[src/rtl/forwarding_if.sv]
// Hazard-unit bus: operand source addresses/read strobes and the destination
// addresses/write strobes of the three downstream stages. It also carries the
// bypass-mux selects and the freeze request back to the pipeline.
//   master : pipeline side (drives addresses/strobes, receives selects/freeze)
//   slave  : forwarding unit side
// Parameter AW : register-address width.
interface forwarding_if #(
    parameter int AW = 4
);
    logic [AW-1:0] in_add1, in_add2, in_add3, in_add4;
    logic          rd1, rd2, rd3, rd4;
    logic [AW-1:0] match_add1, match_add2, match_add3;
    logic          wr1, wr2, wr3;
    logic          load;
    logic [1:0]    mux_sel1, mux_sel2, mux_sel3, mux_sel4;
    logic          freeze;

    modport master (
        output in_add1, in_add2, in_add3, in_add4,
        output rd1, rd2, rd3, rd4,
        output match_add1, match_add2, match_add3,
        output wr1, wr2, wr3, load,
        input  mux_sel1, mux_sel2, mux_sel3, mux_sel4, freeze
    );

    modport slave (
        input  in_add1, in_add2, in_add3, in_add4,
        input  rd1, rd2, rd3, rd4,
        input  match_add1, match_add2, match_add3,
        input  wr1, wr2, wr3, load,
        output mux_sel1, mux_sel2, mux_sel3, mux_sel4, freeze
    );
endinterface

[src/rtl/forwarding_logic.sv]
// Data-hazard unit beside the ID/EX boundary. Each of four operand source
// addresses is compared against the destinations of stage 1 (EX), 2 (MEM) and
// 3 (WB). The result is a per-operand bypass select (00 regfile, 01 stage1,
// 10 stage2, 11 stage3, nearest stage wins) and a load-use freeze request.
// Selects and freeze are purely combinational. A saturating freeze counter is
// kept for debug.
// Ports:
//   clk, rst_n  : system clock, asynchronous active-low reset
//   fwd         : forwarding_if.slave (addresses, strobes, selects, freeze)
//   freeze_cnt  : cycles with freeze=1 since reset, saturating
//   fwd_cnt     : (only with FWD_PERF_EN) cycles with any non-regfile select,
//                 saturating
// Optional feature macro: FWD_PERF_EN
module forwarding_logic #(
    parameter int AW      = 4,
    parameter int CNT_W   = 16,
    parameter int PC_ADDR = 15
) (
    input  logic             clk,
    input  logic             rst_n,
    forwarding_if.slave      fwd,
`ifdef FWD_PERF_EN
    output logic [CNT_W-1:0] fwd_cnt,
`endif
    output logic [CNT_W-1:0] freeze_cnt
);

    localparam logic [AW-1:0] PC_A = AW'(PC_ADDR);

    logic [AW-1:0] src [4];
    logic [AW-1:0] dst [3];
    logic [3:0]    rd;
    logic [2:0]    wr;
    logic [1:0]    sel [4];
    logic [3:0]    hit1;
    logic          freeze_c;
    logic          any_fwd;

    logic [CNT_W-1:0] freeze_cnt_q, freeze_cnt_d;

    always_comb begin
        src[0] = fwd.in_add1;
        src[1] = fwd.in_add2;
        src[2] = fwd.in_add3;
        src[3] = fwd.in_add4;
        dst[0] = fwd.match_add1;
        dst[1] = fwd.match_add2;
        dst[2] = fwd.match_add3;
        rd     = {fwd.rd4, fwd.rd3, fwd.rd2, fwd.rd1};
        wr     = {fwd.wr3, fwd.wr2, fwd.wr1};
        hit1   = '0;
        for (int n = 0; n < 4; n++) begin
            sel[n] = 2'b00;
            // Reset gates every select; PC reads never bypass.
            if (rst_n && rd[n] && (src[n] != PC_A)) begin
                if (wr[0] && (src[n] == dst[0])) begin
                    sel[n]  = 2'b01;
                    hit1[n] = 1'b1;
                end else if (wr[1] && (src[n] == dst[1])) begin
                    sel[n] = 2'b10;
                end else if (wr[2] && (src[n] == dst[2])) begin
                    sel[n] = 2'b11;
                end
            end
        end
        // A stage-1 load result is not available yet, so any consumer must wait.
        freeze_c = rst_n && fwd.load && (|hit1);
        any_fwd  = (sel[0] != 2'b00) || (sel[1] != 2'b00) ||
                   (sel[2] != 2'b00) || (sel[3] != 2'b00);
    end

    assign fwd.mux_sel1 = sel[0];
    assign fwd.mux_sel2 = sel[1];
    assign fwd.mux_sel3 = sel[2];
    assign fwd.mux_sel4 = sel[3];
    assign fwd.freeze   = freeze_c;

    always_comb begin
        freeze_cnt_d = freeze_cnt_q;
        if (freeze_c && (freeze_cnt_q != '1)) begin
            freeze_cnt_d = freeze_cnt_q + CNT_W'(1);
        end
    end

    always_ff @(posedge clk or negedge rst_n) begin
        if (!rst_n) begin
            freeze_cnt_q <= '0;
        end else begin
            freeze_cnt_q <= freeze_cnt_d;
        end
    end

    assign freeze_cnt = freeze_cnt_q;

`ifdef FWD_PERF_EN
    logic [CNT_W-1:0] fwd_cnt_q, fwd_cnt_d;

    always_comb begin
        fwd_cnt_d = fwd_cnt_q;
        if (any_fwd && (fwd_cnt_q != '1)) begin
            fwd_cnt_d = fwd_cnt_q + CNT_W'(1);
        end
    end

    always_ff @(posedge clk or negedge rst_n) begin
        if (!rst_n) begin
            fwd_cnt_q <= '0;
        end else begin
            fwd_cnt_q <= fwd_cnt_d;
        end
    end

    assign fwd_cnt = fwd_cnt_q;
`else
    logic unused_any_fwd;
    assign unused_any_fwd = any_fwd;
`endif

endmodule

[src/flat_wrapper.sv]
// flat-port wrapper written by rule: the top's interface ports become plain ports
module forwarding_logic_flat 
#(
    parameter int AW      = 4,
    parameter int CNT_W   = 16,
    parameter int PC_ADDR = 15
)
  (clk, rst_n, freeze_cnt, fwd_in_add1, fwd_in_add2, fwd_in_add3, fwd_in_add4, fwd_rd1, fwd_rd2, fwd_rd3, fwd_rd4, fwd_match_add1, fwd_match_add2, fwd_match_add3, fwd_wr1, fwd_wr2, fwd_wr3, fwd_load, fwd_mux_sel1, fwd_mux_sel2, fwd_mux_sel3, fwd_mux_sel4, fwd_freeze);
  forwarding_if #(.AW(AW)) fwd_i ();
  input  logic clk;
  input  logic rst_n;
  output logic [CNT_W-1:0] freeze_cnt;
  input wire logic [$bits(fwd_i.in_add1)-1:0] fwd_in_add1;
  input wire logic [$bits(fwd_i.in_add2)-1:0] fwd_in_add2;
  input wire logic [$bits(fwd_i.in_add3)-1:0] fwd_in_add3;
  input wire logic [$bits(fwd_i.in_add4)-1:0] fwd_in_add4;
  input wire logic [$bits(fwd_i.rd1)-1:0] fwd_rd1;
  input wire logic [$bits(fwd_i.rd2)-1:0] fwd_rd2;
  input wire logic [$bits(fwd_i.rd3)-1:0] fwd_rd3;
  input wire logic [$bits(fwd_i.rd4)-1:0] fwd_rd4;
  input wire logic [$bits(fwd_i.match_add1)-1:0] fwd_match_add1;
  input wire logic [$bits(fwd_i.match_add2)-1:0] fwd_match_add2;
  input wire logic [$bits(fwd_i.match_add3)-1:0] fwd_match_add3;
  input wire logic [$bits(fwd_i.wr1)-1:0] fwd_wr1;
  input wire logic [$bits(fwd_i.wr2)-1:0] fwd_wr2;
  input wire logic [$bits(fwd_i.wr3)-1:0] fwd_wr3;
  input wire logic [$bits(fwd_i.load)-1:0] fwd_load;
  output wire logic [$bits(fwd_i.mux_sel1)-1:0] fwd_mux_sel1;
  output wire logic [$bits(fwd_i.mux_sel2)-1:0] fwd_mux_sel2;
  output wire logic [$bits(fwd_i.mux_sel3)-1:0] fwd_mux_sel3;
  output wire logic [$bits(fwd_i.mux_sel4)-1:0] fwd_mux_sel4;
  output wire logic [$bits(fwd_i.freeze)-1:0] fwd_freeze;
  assign fwd_i.in_add1 = fwd_in_add1;
  assign fwd_i.in_add2 = fwd_in_add2;
  assign fwd_i.in_add3 = fwd_in_add3;
  assign fwd_i.in_add4 = fwd_in_add4;
  assign fwd_i.rd1 = fwd_rd1;
  assign fwd_i.rd2 = fwd_rd2;
  assign fwd_i.rd3 = fwd_rd3;
  assign fwd_i.rd4 = fwd_rd4;
  assign fwd_i.match_add1 = fwd_match_add1;
  assign fwd_i.match_add2 = fwd_match_add2;
  assign fwd_i.match_add3 = fwd_match_add3;
  assign fwd_i.wr1 = fwd_wr1;
  assign fwd_i.wr2 = fwd_wr2;
  assign fwd_i.wr3 = fwd_wr3;
  assign fwd_i.load = fwd_load;
  assign fwd_mux_sel1 = fwd_i.mux_sel1;
  assign fwd_mux_sel2 = fwd_i.mux_sel2;
  assign fwd_mux_sel3 = fwd_i.mux_sel3;
  assign fwd_mux_sel4 = fwd_i.mux_sel4;
  assign fwd_freeze = fwd_i.freeze;
  forwarding_logic #(.AW(AW), .CNT_W(CNT_W), .PC_ADDR(PC_ADDR)) u_core (.clk(clk), .rst_n(rst_n), .fwd(fwd_i), .freeze_cnt(freeze_cnt));
endmodule
[config.mk]
export PLATFORM = ihp-sg13g2
export DESIGN_NAME = forwarding_logic_flat
export DESIGN_NICKNAME = d
export VERILOG_FILES = /design/src/rtl/forwarding_if.sv /design/src/rtl/forwarding_logic.sv /design/src/flat_wrapper.sv
export SDC_FILE = /design/constraint.sdc
export NUM_CORES = 1
export LEC_CHECK = 0
export BUFFER_PORTS_ARGS = -buffer_cell sg13g2_buf_2
export CAP_MARGIN = 10
export CORE_ASPECT_RATIO = 0.9
export CORE_MARGIN = 24
export CORE_UTILIZATION = 25
export CTS_BUF_LIST = sg13g2_buf_16
export DETAILED_ROUTE_END_ITERATION = 16
export SLEW_MARGIN = 20
export SYNTH_ARGS = -nofsm -noshare
export SYNTH_HDL_FRONTEND = slang
export SYNTH_SLANG_ARGS = --single-unit
[constraint.sdc]
create_clock -name clk -period 1.5 [get_ports clk]
set_input_delay 0.075 -clock clk [delete_from_list [all_inputs] [get_ports clk]]
set_output_delay 0.075 -clock clk [all_outputs]
set_load 0.02 [all_outputs]
; ---- Yosys cells after proc, flatten, opt, wreduce, memory -nomap -nowiden
; Index checks and enable logic that the tools add are counted.
[classes]
mux = 24
n_eq_ne = 17
add_sub_neg = 1
n_reduce_logical = 24
[op_table]
columns = cell, count
row1 = $eq A4 B4 Y1, 12
row2 = $mux W2, 16
row3 = $logic_and A1 B1 Y1, 23
row4 = $add A16 B1 Y16 const B, 1
row5 = $ne A16 B16 Y1 const B, 1
row6 = $ne A4 B4 Y1 const B, 4
row7 = $mux W1, 8
row8 = $reduce_or A4 Y1, 1
[word_totals]
elab_cells = 67
in_bits = 38
register_bits = 16
output_inout_bits = 25

; ---- Logic depth before layout (Yosys ltp)
; Gate-level depths: netlist of the first run.
[logic_depth]
depth_word = 7
depth_mapped = 7
mapped_depth_nobuf = 6

; ---- Worst setup path before layout of the first run
; No wires, ideal clock.
[synth_timing]
path_type = register to register
start = register u_core.freeze_cnt_q[2] (netlist: u_core.freeze_cnt[2])
end = register u_core.freeze_cnt_q[5] (netlist: u_core.freeze_cnt[5])
arrival_ns = 1.130
path_buffers = 0
stages_incl_launch_ff = 7
setup_time_ns = 0.128
path_slack_ns = 0.242
period_less_slack_ns = 1.258
required_time_ns = 1.372
path_cell_list = dfrbpq_1 -> nand3_1 -> nor4_2 -> nand4_1 -> nand4_1 -> nor3_1 -> xor2_1
[synth_between]
elab_chain_cells = 2
elab_cells_between_ends = 3
classes_between = add/sub: 1 / eq/ne: 1 / reduce/logical: 1
[synth_rtl]
columns = element, line_no
row1 = start: declaration, forwarding_logic.sv:39  ; logic [CNT_W-1:0] freeze_cnt_q, freeze_cnt_d;
row2 = start signal: assignment, forwarding_logic.sv:89  ; freeze_cnt_q <= freeze_cnt_d;
row3 = "parallel branches: the longest is 2 deep, another holds $add A16 B1 Y16", -
; Parallel ways; which one is timed is not known.
; A chain may end at the register's enable or synchronous reset.

; ---- Worst setup path after layout of the first run
; Ends and elaborated chain as after synthesis.

==> results.md, run 1 <==
* # diodes at 0
* DRC at 0
* Flops & latches, synth at 16
* Worst-case clock buffer depth at 2
* Worst Hold Path EP: u_core.freeze_cnt[7]
* Max reg flops at 16
* Share of layout cells above drive strength 1 at 27.9%
* Cell depth of the worst hold path at 4
* Slew Limit Fails at 0
* Sw Ratio at 20.5%
* Ys Warns at 1
* Vias in the first global route at 1696
* Hold buffer count at CTS at 0
* Reg-to-reg startpoint: u_core.freeze_cnt[2]
* Final GP Congestion at 0.576
* CTS tree: built
* Remaining Overflow, GRT at 0
* RSZ-0062 raised after global routing: false
* Syn avg cell area at 14.3 µm²
* Share of the synthesized area in the top cell type at 28.3%
* Netlist cell types at 25
* GRT Metal3 Usage at 8.07%
* Metal4 global-route usage at 0%
* Critical Path RT at 1.51 ns
* Setup TNS at 0 ns
* DRT iter0 DRCs at 84
* Commonest non-fill, non-tap cell in the layout: buf_2
* Hold/Removal Path Class: input port to register
* P_int at 1.20 mW
* Power share of the combinational group at 17.8%
* Via/cell ratio at 5.76
* CTS sink count at 16
* Slew HR at 89.1%
* P_sw at 0.309 mW
* CP Launch Type: register
* Die width at 159 µm
* Worst-Skew Late Latency at 0.13 ns
* Endpoint type of the worst setup path: register
* Final hold viol count at 0
* Setup Crit Path Kind: register to register
* Final worst path period share at 86.0%
* DR WL Metal4 at 111 µm
* Cells after synthesis at 194
* Max Cap Viol at 0
* Top Usage Layer GRT: Metal2
* Final wirelength at 7690 µm
* PD cells at 420 mW/mm²
* LEAKAGE at 444 nW
* Post-DRT Antenna Nets at 0
* Pre-Repair DR Iteration Count at 4
* DR vias at 1550
* Register area at 784 µm²
* Peak VDD IR at 7.67 mV
* FF-to-FF path depth at 6
* # Taps at 0
* Chip height at 148 µm
* Syn_nets at 232
* Initial antenna violation count at 0
* Setup Fix Bufs, Post-CTS at 0
* CTS H-Tree Depth at 2
* Fin nets at 309
* Multi-input gate area at 0.00193 mm²
* Slew of the pin with the lowest slew margin at 0.273 ns
* GRT Overall Usage at 4.43%
* Status: finished clean
* Total CTS buffers at 5
* Post-DP HPWL at 6480 µm
* Resized cells post-CTS at 0
* Largest net degree at the start of global routing at 9
* Most frequent cells in the layout: 62 x buf_2, 35 x xor2_1, 21 x nand2b_1
* Max-fanout violation count at 0
* Worst EP arrival at 1.30 ns
* Fillers at 718
* Seq pwr share at 40.3%
* Leading area contributor after synthesis: dfrbpq_1
* Register area share after synthesis at 28.3%
* Total power at 1.51 mW
* Row count at 25
* Post-Syn Area at 0.00277 mm²
* FF-to-FF End: u_core.freeze_cnt[5]
* Worst R2R Setup Slack at 0.21 ns
* Starting Density at 26.4%
* Metal2 WL at 3540 µm
* Area of the die at 0.0235 mm²
* Final min period at 1.29 ns
* Ranking of synthesized cells by area: dfrbpq_1 28%, xor2_1 18%, xnor2_1 8.4%
* Min-delay src: fwd_load
* Wire length on Metal3 at 4030 µm
* Setup Skew at 0.00134 ns
* First-pass GRT wire length at 11700 µm
* Worst-path clk slew at 0.02 ns
* Setup violations, final at 0
* Top-level I/O count at 63
* Area Growth Syn to Fin at 30.0%
* CORE AREA at 0.0105 mm²
* Maximum clock rate at 0.775 GHz
* Metal2 usage at 9.83%
* PortBufs at 62
* Clock Power Share at 41.9%
* Crit Path Max Fanout at 5
* Root buffer selected by CTS: buf_16
* Routed wire per std cell at 28.6 µm
-- layout make-up --
cell class,instances,area share (%)
multi-input combinational,172,53.7
timing repair buffer,71,17.4
sequential,16,21.8
inverter,5,0.756
clock buffer,5,6.30
-- synth_stat cells --
| library cell | n |
|---|---|
| xor2_1 | 35 |
| nand2b_1 | 21 |
| dfrbpq_1 | 16 |
| nand3_1 | 16 |
| xnor2_1 | 16 |
| nand2_1 | 13 |
| nand4_1 | 13 |
| nor2_1 | 13 |
| nor3_1 | 13 |
| nor4_1 | 6 |
| inv_1 | 5 |
| a21oi_1 | 4 |
| nor4_2 | 4 |
| and3_1 | 3 |
| and2_1 | 2 |
| mux2_1 | 2 |
| nor2b_1 | 2 |
| nor3_2 | 2 |
| or2_1 | 2 |
| a21o_1 | 1 |
| and4_1 | 1 |
| buf_8 | 1 |
| nand2_2 | 1 |
| o21ai_1 | 1 |
| or2_2 | 1 |
-- kinds of logic (layout without fill, tap and decap cells) --
group	after synthesis	in the layout	synth area share, %
xor gates and xnor gates	51	51	26.8
muxes	2	2	1.31
buffers and inverters	6	81	1.84
and+or+nand+nor	113	113	39.7
AOI/OAI and AO/OA	6	6	2.10
DFF	16	16	28.3
-- power groups by stage --
stage / combinational, mW / sequential (mW) / clock, mW
3_5_place_dp: 0.269 / 0.614 / 0
6_report: 0.268 / 0.608 / 0.633
4_1_cts: 0.271 / 0.609 / 0.644
2_1_floorplan: 0.109 / 0.639 / 0
3_3_place_gp: 0.265 / 0.612 / 0
5_1_grt: 0.296 / 0.611 / 0.669
-- worst max-delay path: stages, from the launching register on --
cell and delay [ns]:
dfrbpq_1 0.22, nand3_1 0.14, nor4_2 0.23, nand4_1 0.25, nand4_1 0.16, nor3_1 0.07
xor2_1 0.10
-- through the flow --
stage	setup slack [ns]	util, %	hold slack (ns)	cells	area (µm²)
3_3_place_gp	0.198	32.2	0.281	264	3370
4_1_cts	0.201	34.3	0.210	269	3600
6_report	0.210	34.3	0.219	269	3600
3_5_place_dp	0.152	32.2	0.281	264	3370
5_1_grt	0.0457	34.3	0.258	269	3600
2_1_floorplan	0.242	-	0.172	194	2770
-- worst max path at each step --
stage / start / slack [ns] / endpoint / depth (start not counted)
3_5_place_dp: fwd_match_add1[0] / 0.15 / u_core.freeze_cnt[14] / 8
2_1_floorplan: u_core.freeze_cnt[2] / 0.24 / u_core.freeze_cnt[5] / 6
5_1_grt: u_core.freeze_cnt[2] / 0.05 / u_core.freeze_cnt[5] / 6
6_report: u_core.freeze_cnt[2] / 0.21 / u_core.freeze_cnt[5] / 6
4_1_cts: u_core.freeze_cnt[2] / 0.20 / u_core.freeze_cnt[5] / 6
3_3_place_gp: fwd_match_add1[0] / 0.20 / u_core.freeze_cnt[14] / 8
-- per-layer routing --
metal   part of all wire [%]  vias up
Metal5                     0        -
Metal4                   1.4        0
Metal3                    52       28
Metal2                    46      681
Metal1                     -      841
(Power assumes the default switching activity.)
==> run 2, diff against run 1 <==
--- a/config.mk
+++ b/config.mk
@@ -12,6 +12,7 @@
 export CORE_UTILIZATION = 25
 export CTS_BUF_LIST = sg13g2_buf_16
 export DETAILED_ROUTE_END_ITERATION = 16
+export PLACE_DENSITY_LB_ADDON = 0.25
 export SLEW_MARGIN = 20
 export SYNTH_ARGS = -nofsm -noshare
 export SYNTH_HDL_FRONTEND = slang
==> run 2 against run 1 <==
  * Sequential cell count stayed put
  * Clock skew is 0.00053 ns higher
  * Final cell count is 0.37% higher
==> results.md, run 2 (synthesized netlist as in run 1, its figures left out) <==
* Status: finished clean
* Via/cell ratio at 5.70
* Slew HR at 87.0%
* Max Cap Viol at 0
* Most frequent cells in the layout: 62 x buf_2, 35 x xor2_1, 21 x nand2b_1
* Crit Path Max Fanout at 5
* Final GP Congestion at 0.586
* Final wirelength at 7490 µm
* Metal2 WL at 3490 µm
* First-pass GRT wire length at 11600 µm
* Worst path buffer plus inverter count at 0
* Slew of the pin with the lowest slew margin at 0.325 ns
* Commonest non-fill, non-tap cell in the layout: buf_2
* Hold/Removal Path Class: input port to asynchronous set/reset pin
* # diodes at 0
* Area Growth Syn to Fin at 30.3%
* Worst EP arrival at 1.31 ns
* Final worst path period share at 87.1%
* Resized cells post-CTS at 0
* Hold buffer count at CTS at 0
* Chip height at 148 µm
* Row count at 25
* Peak VDD IR at 5.45 mV
* Final core area utilization at 34.4%
* FF-to-FF End: u_core.freeze_cnt[5]
* Worst-Skew Late Latency at 0.13 ns
* Post-DRT Antenna Nets at 0
* GRT Overall Usage at 4.36%
* Die width at 159 µm
* DRT iter0 DRCs at 78
* DRC at 0
* LEAKAGE at 447 nW
* Endpoint type of the worst setup path: register
* DR vias at 1540
* Max incr delay on CP at 0.26 ns
* Setup violations, final at 0
* Cell Area, Placed at 0.00338 mm²
* Max-fanout violation count at 0
* CTS H-Tree Depth at 2
* Area of the die at 0.0235 mm²
* Largest net degree at the start of global routing at 9
* Non-filler cells, final at 270
* PD cells at 419 mW/mm²
* CP Launch Type: register
* CORE AREA at 0.0105 mm²
* Share of layout cells above drive strength 1 at 27.8%
* Worst-case clock buffer depth at 2
* Worst R2R Setup Slack at 0.19 ns
* Pre-Repair DR Iteration Count at 4
* Maximum clock rate at 0.765 GHz
* Wire length on Metal3 at 3960 µm
* Reg-to-reg startpoint: u_core.freeze_cnt[2]
* # Taps at 0
* DR WL Metal4 at 32 µm
* Final Instance Area at 0.00361 mm²
* Remaining Overflow, GRT at 0
* Top-level I/O count at 63
* Initial antenna violation count at 0
* FF-to-FF path depth at 6
* Fin nets at 310
* Root buffer selected by CTS: buf_16
* CTS tree: built
* Routed wire per std cell at 27.7 µm
* Post-Place Cells at 265
* CP max-delay cell: nand4_1
* Max reg flops at 16
* Starting Density at 26.4%
* Final min period at 1.31 ns
* Setup Skew at 0.00188 ns
* Critical Path RT at 1.51 ns
* Setup TNS at 0 ns
* Total CTS buffers at 5
* Final hold viol count at 0
* Setup Fix Bufs, Post-CTS at 0
* Slew Limit Fails at 0
* Cells along the critical path: nand3_1 -> nor4_2 -> nand4_1 -> nand4_1 -> nor3_1 -> xor2_1
* RSZ-0062 raised after global routing: false
* Most frequent CP cell: nand4_1
* Vias in the first global route at 1701
* CTS sink count at 16
* Setup Crit Path Kind: register to register
* CP top delay family: simple AND/OR/NAND/NOR gates
* Worst-path clk slew at 0.02 ns
* PortBufs at 62
* Post-DP HPWL at 6230 µm
* Total power at 1.51 mW
[run 2: through the flow]
stage | setup WS (ns) | hold WS, ns
after floorplan | 0.242 | 0.172
after global placement | 0.138 | 0.280
after detailed placement | 0.129 | 0.280
after CTS | 0.175 | 0.202
after global routing | 0.0547 | 0.210
final | 0.193 | 0.193
[run 2: how the worst max path moves through the flow]
stage | startpoint | slack [ns] | cells after the start | to
after detailed placement | fwd_match_add1[2] | 0.13 | 8 | u_core.freeze_cnt[5]
after global placement | fwd_match_add1[2] | 0.14 | 8 | u_core.freeze_cnt[5]
after CTS | u_core.freeze_cnt[2] | 0.17 | 6 | u_core.freeze_cnt[5]
after global routing | u_core.freeze_cnt[2] | 0.05 | 6 | u_core.freeze_cnt[5]
after floorplan | u_core.freeze_cnt[2] | 0.24 | 6 | u_core.freeze_cnt[5]
final | u_core.freeze_cnt[2] | 0.19 | 6 | u_core.freeze_cnt[5]
[run 2: routing by layer]
| metal | vias up | share of wire [%] | global-route usage (%) |
|---|---|---|---|
| Metal1 | 838 | - | - |
| Metal2 | 686 | 47 | 9.51 |
| Metal3 | 16 | 53 | 8.06 |
| Metal4 | 0 | 0.43 | 0 |
| Metal5 | - | 0 | 0 |
[run 2: worst register-to-register path: cells and delay by family, from the launching register on]
| family | cells | stage delay [ns] |
|---|---|---|
| simple gates | 5 | 0.87 |
| flops | 1 | 0.22 |
| xor+xnor | 1 | 0.10 |
[run 2: final cells by class]
class / instances / area (µm²)
fill: 700 / 6870
multi-input combinational: 172 / 1930
sequential: 16 / 784
timing repair buffer: 72 / 635
clock buffer: 5 / 227
inverter: 5 / 27.2
[run 2: power by group]
| group | switching [mW] | internal, mW |
|---|---|---|
| sequential | 0.00962 | 0.600 |
| combinational | 0.149 | 0.117 |
| clock | 0.152 | 0.484 |
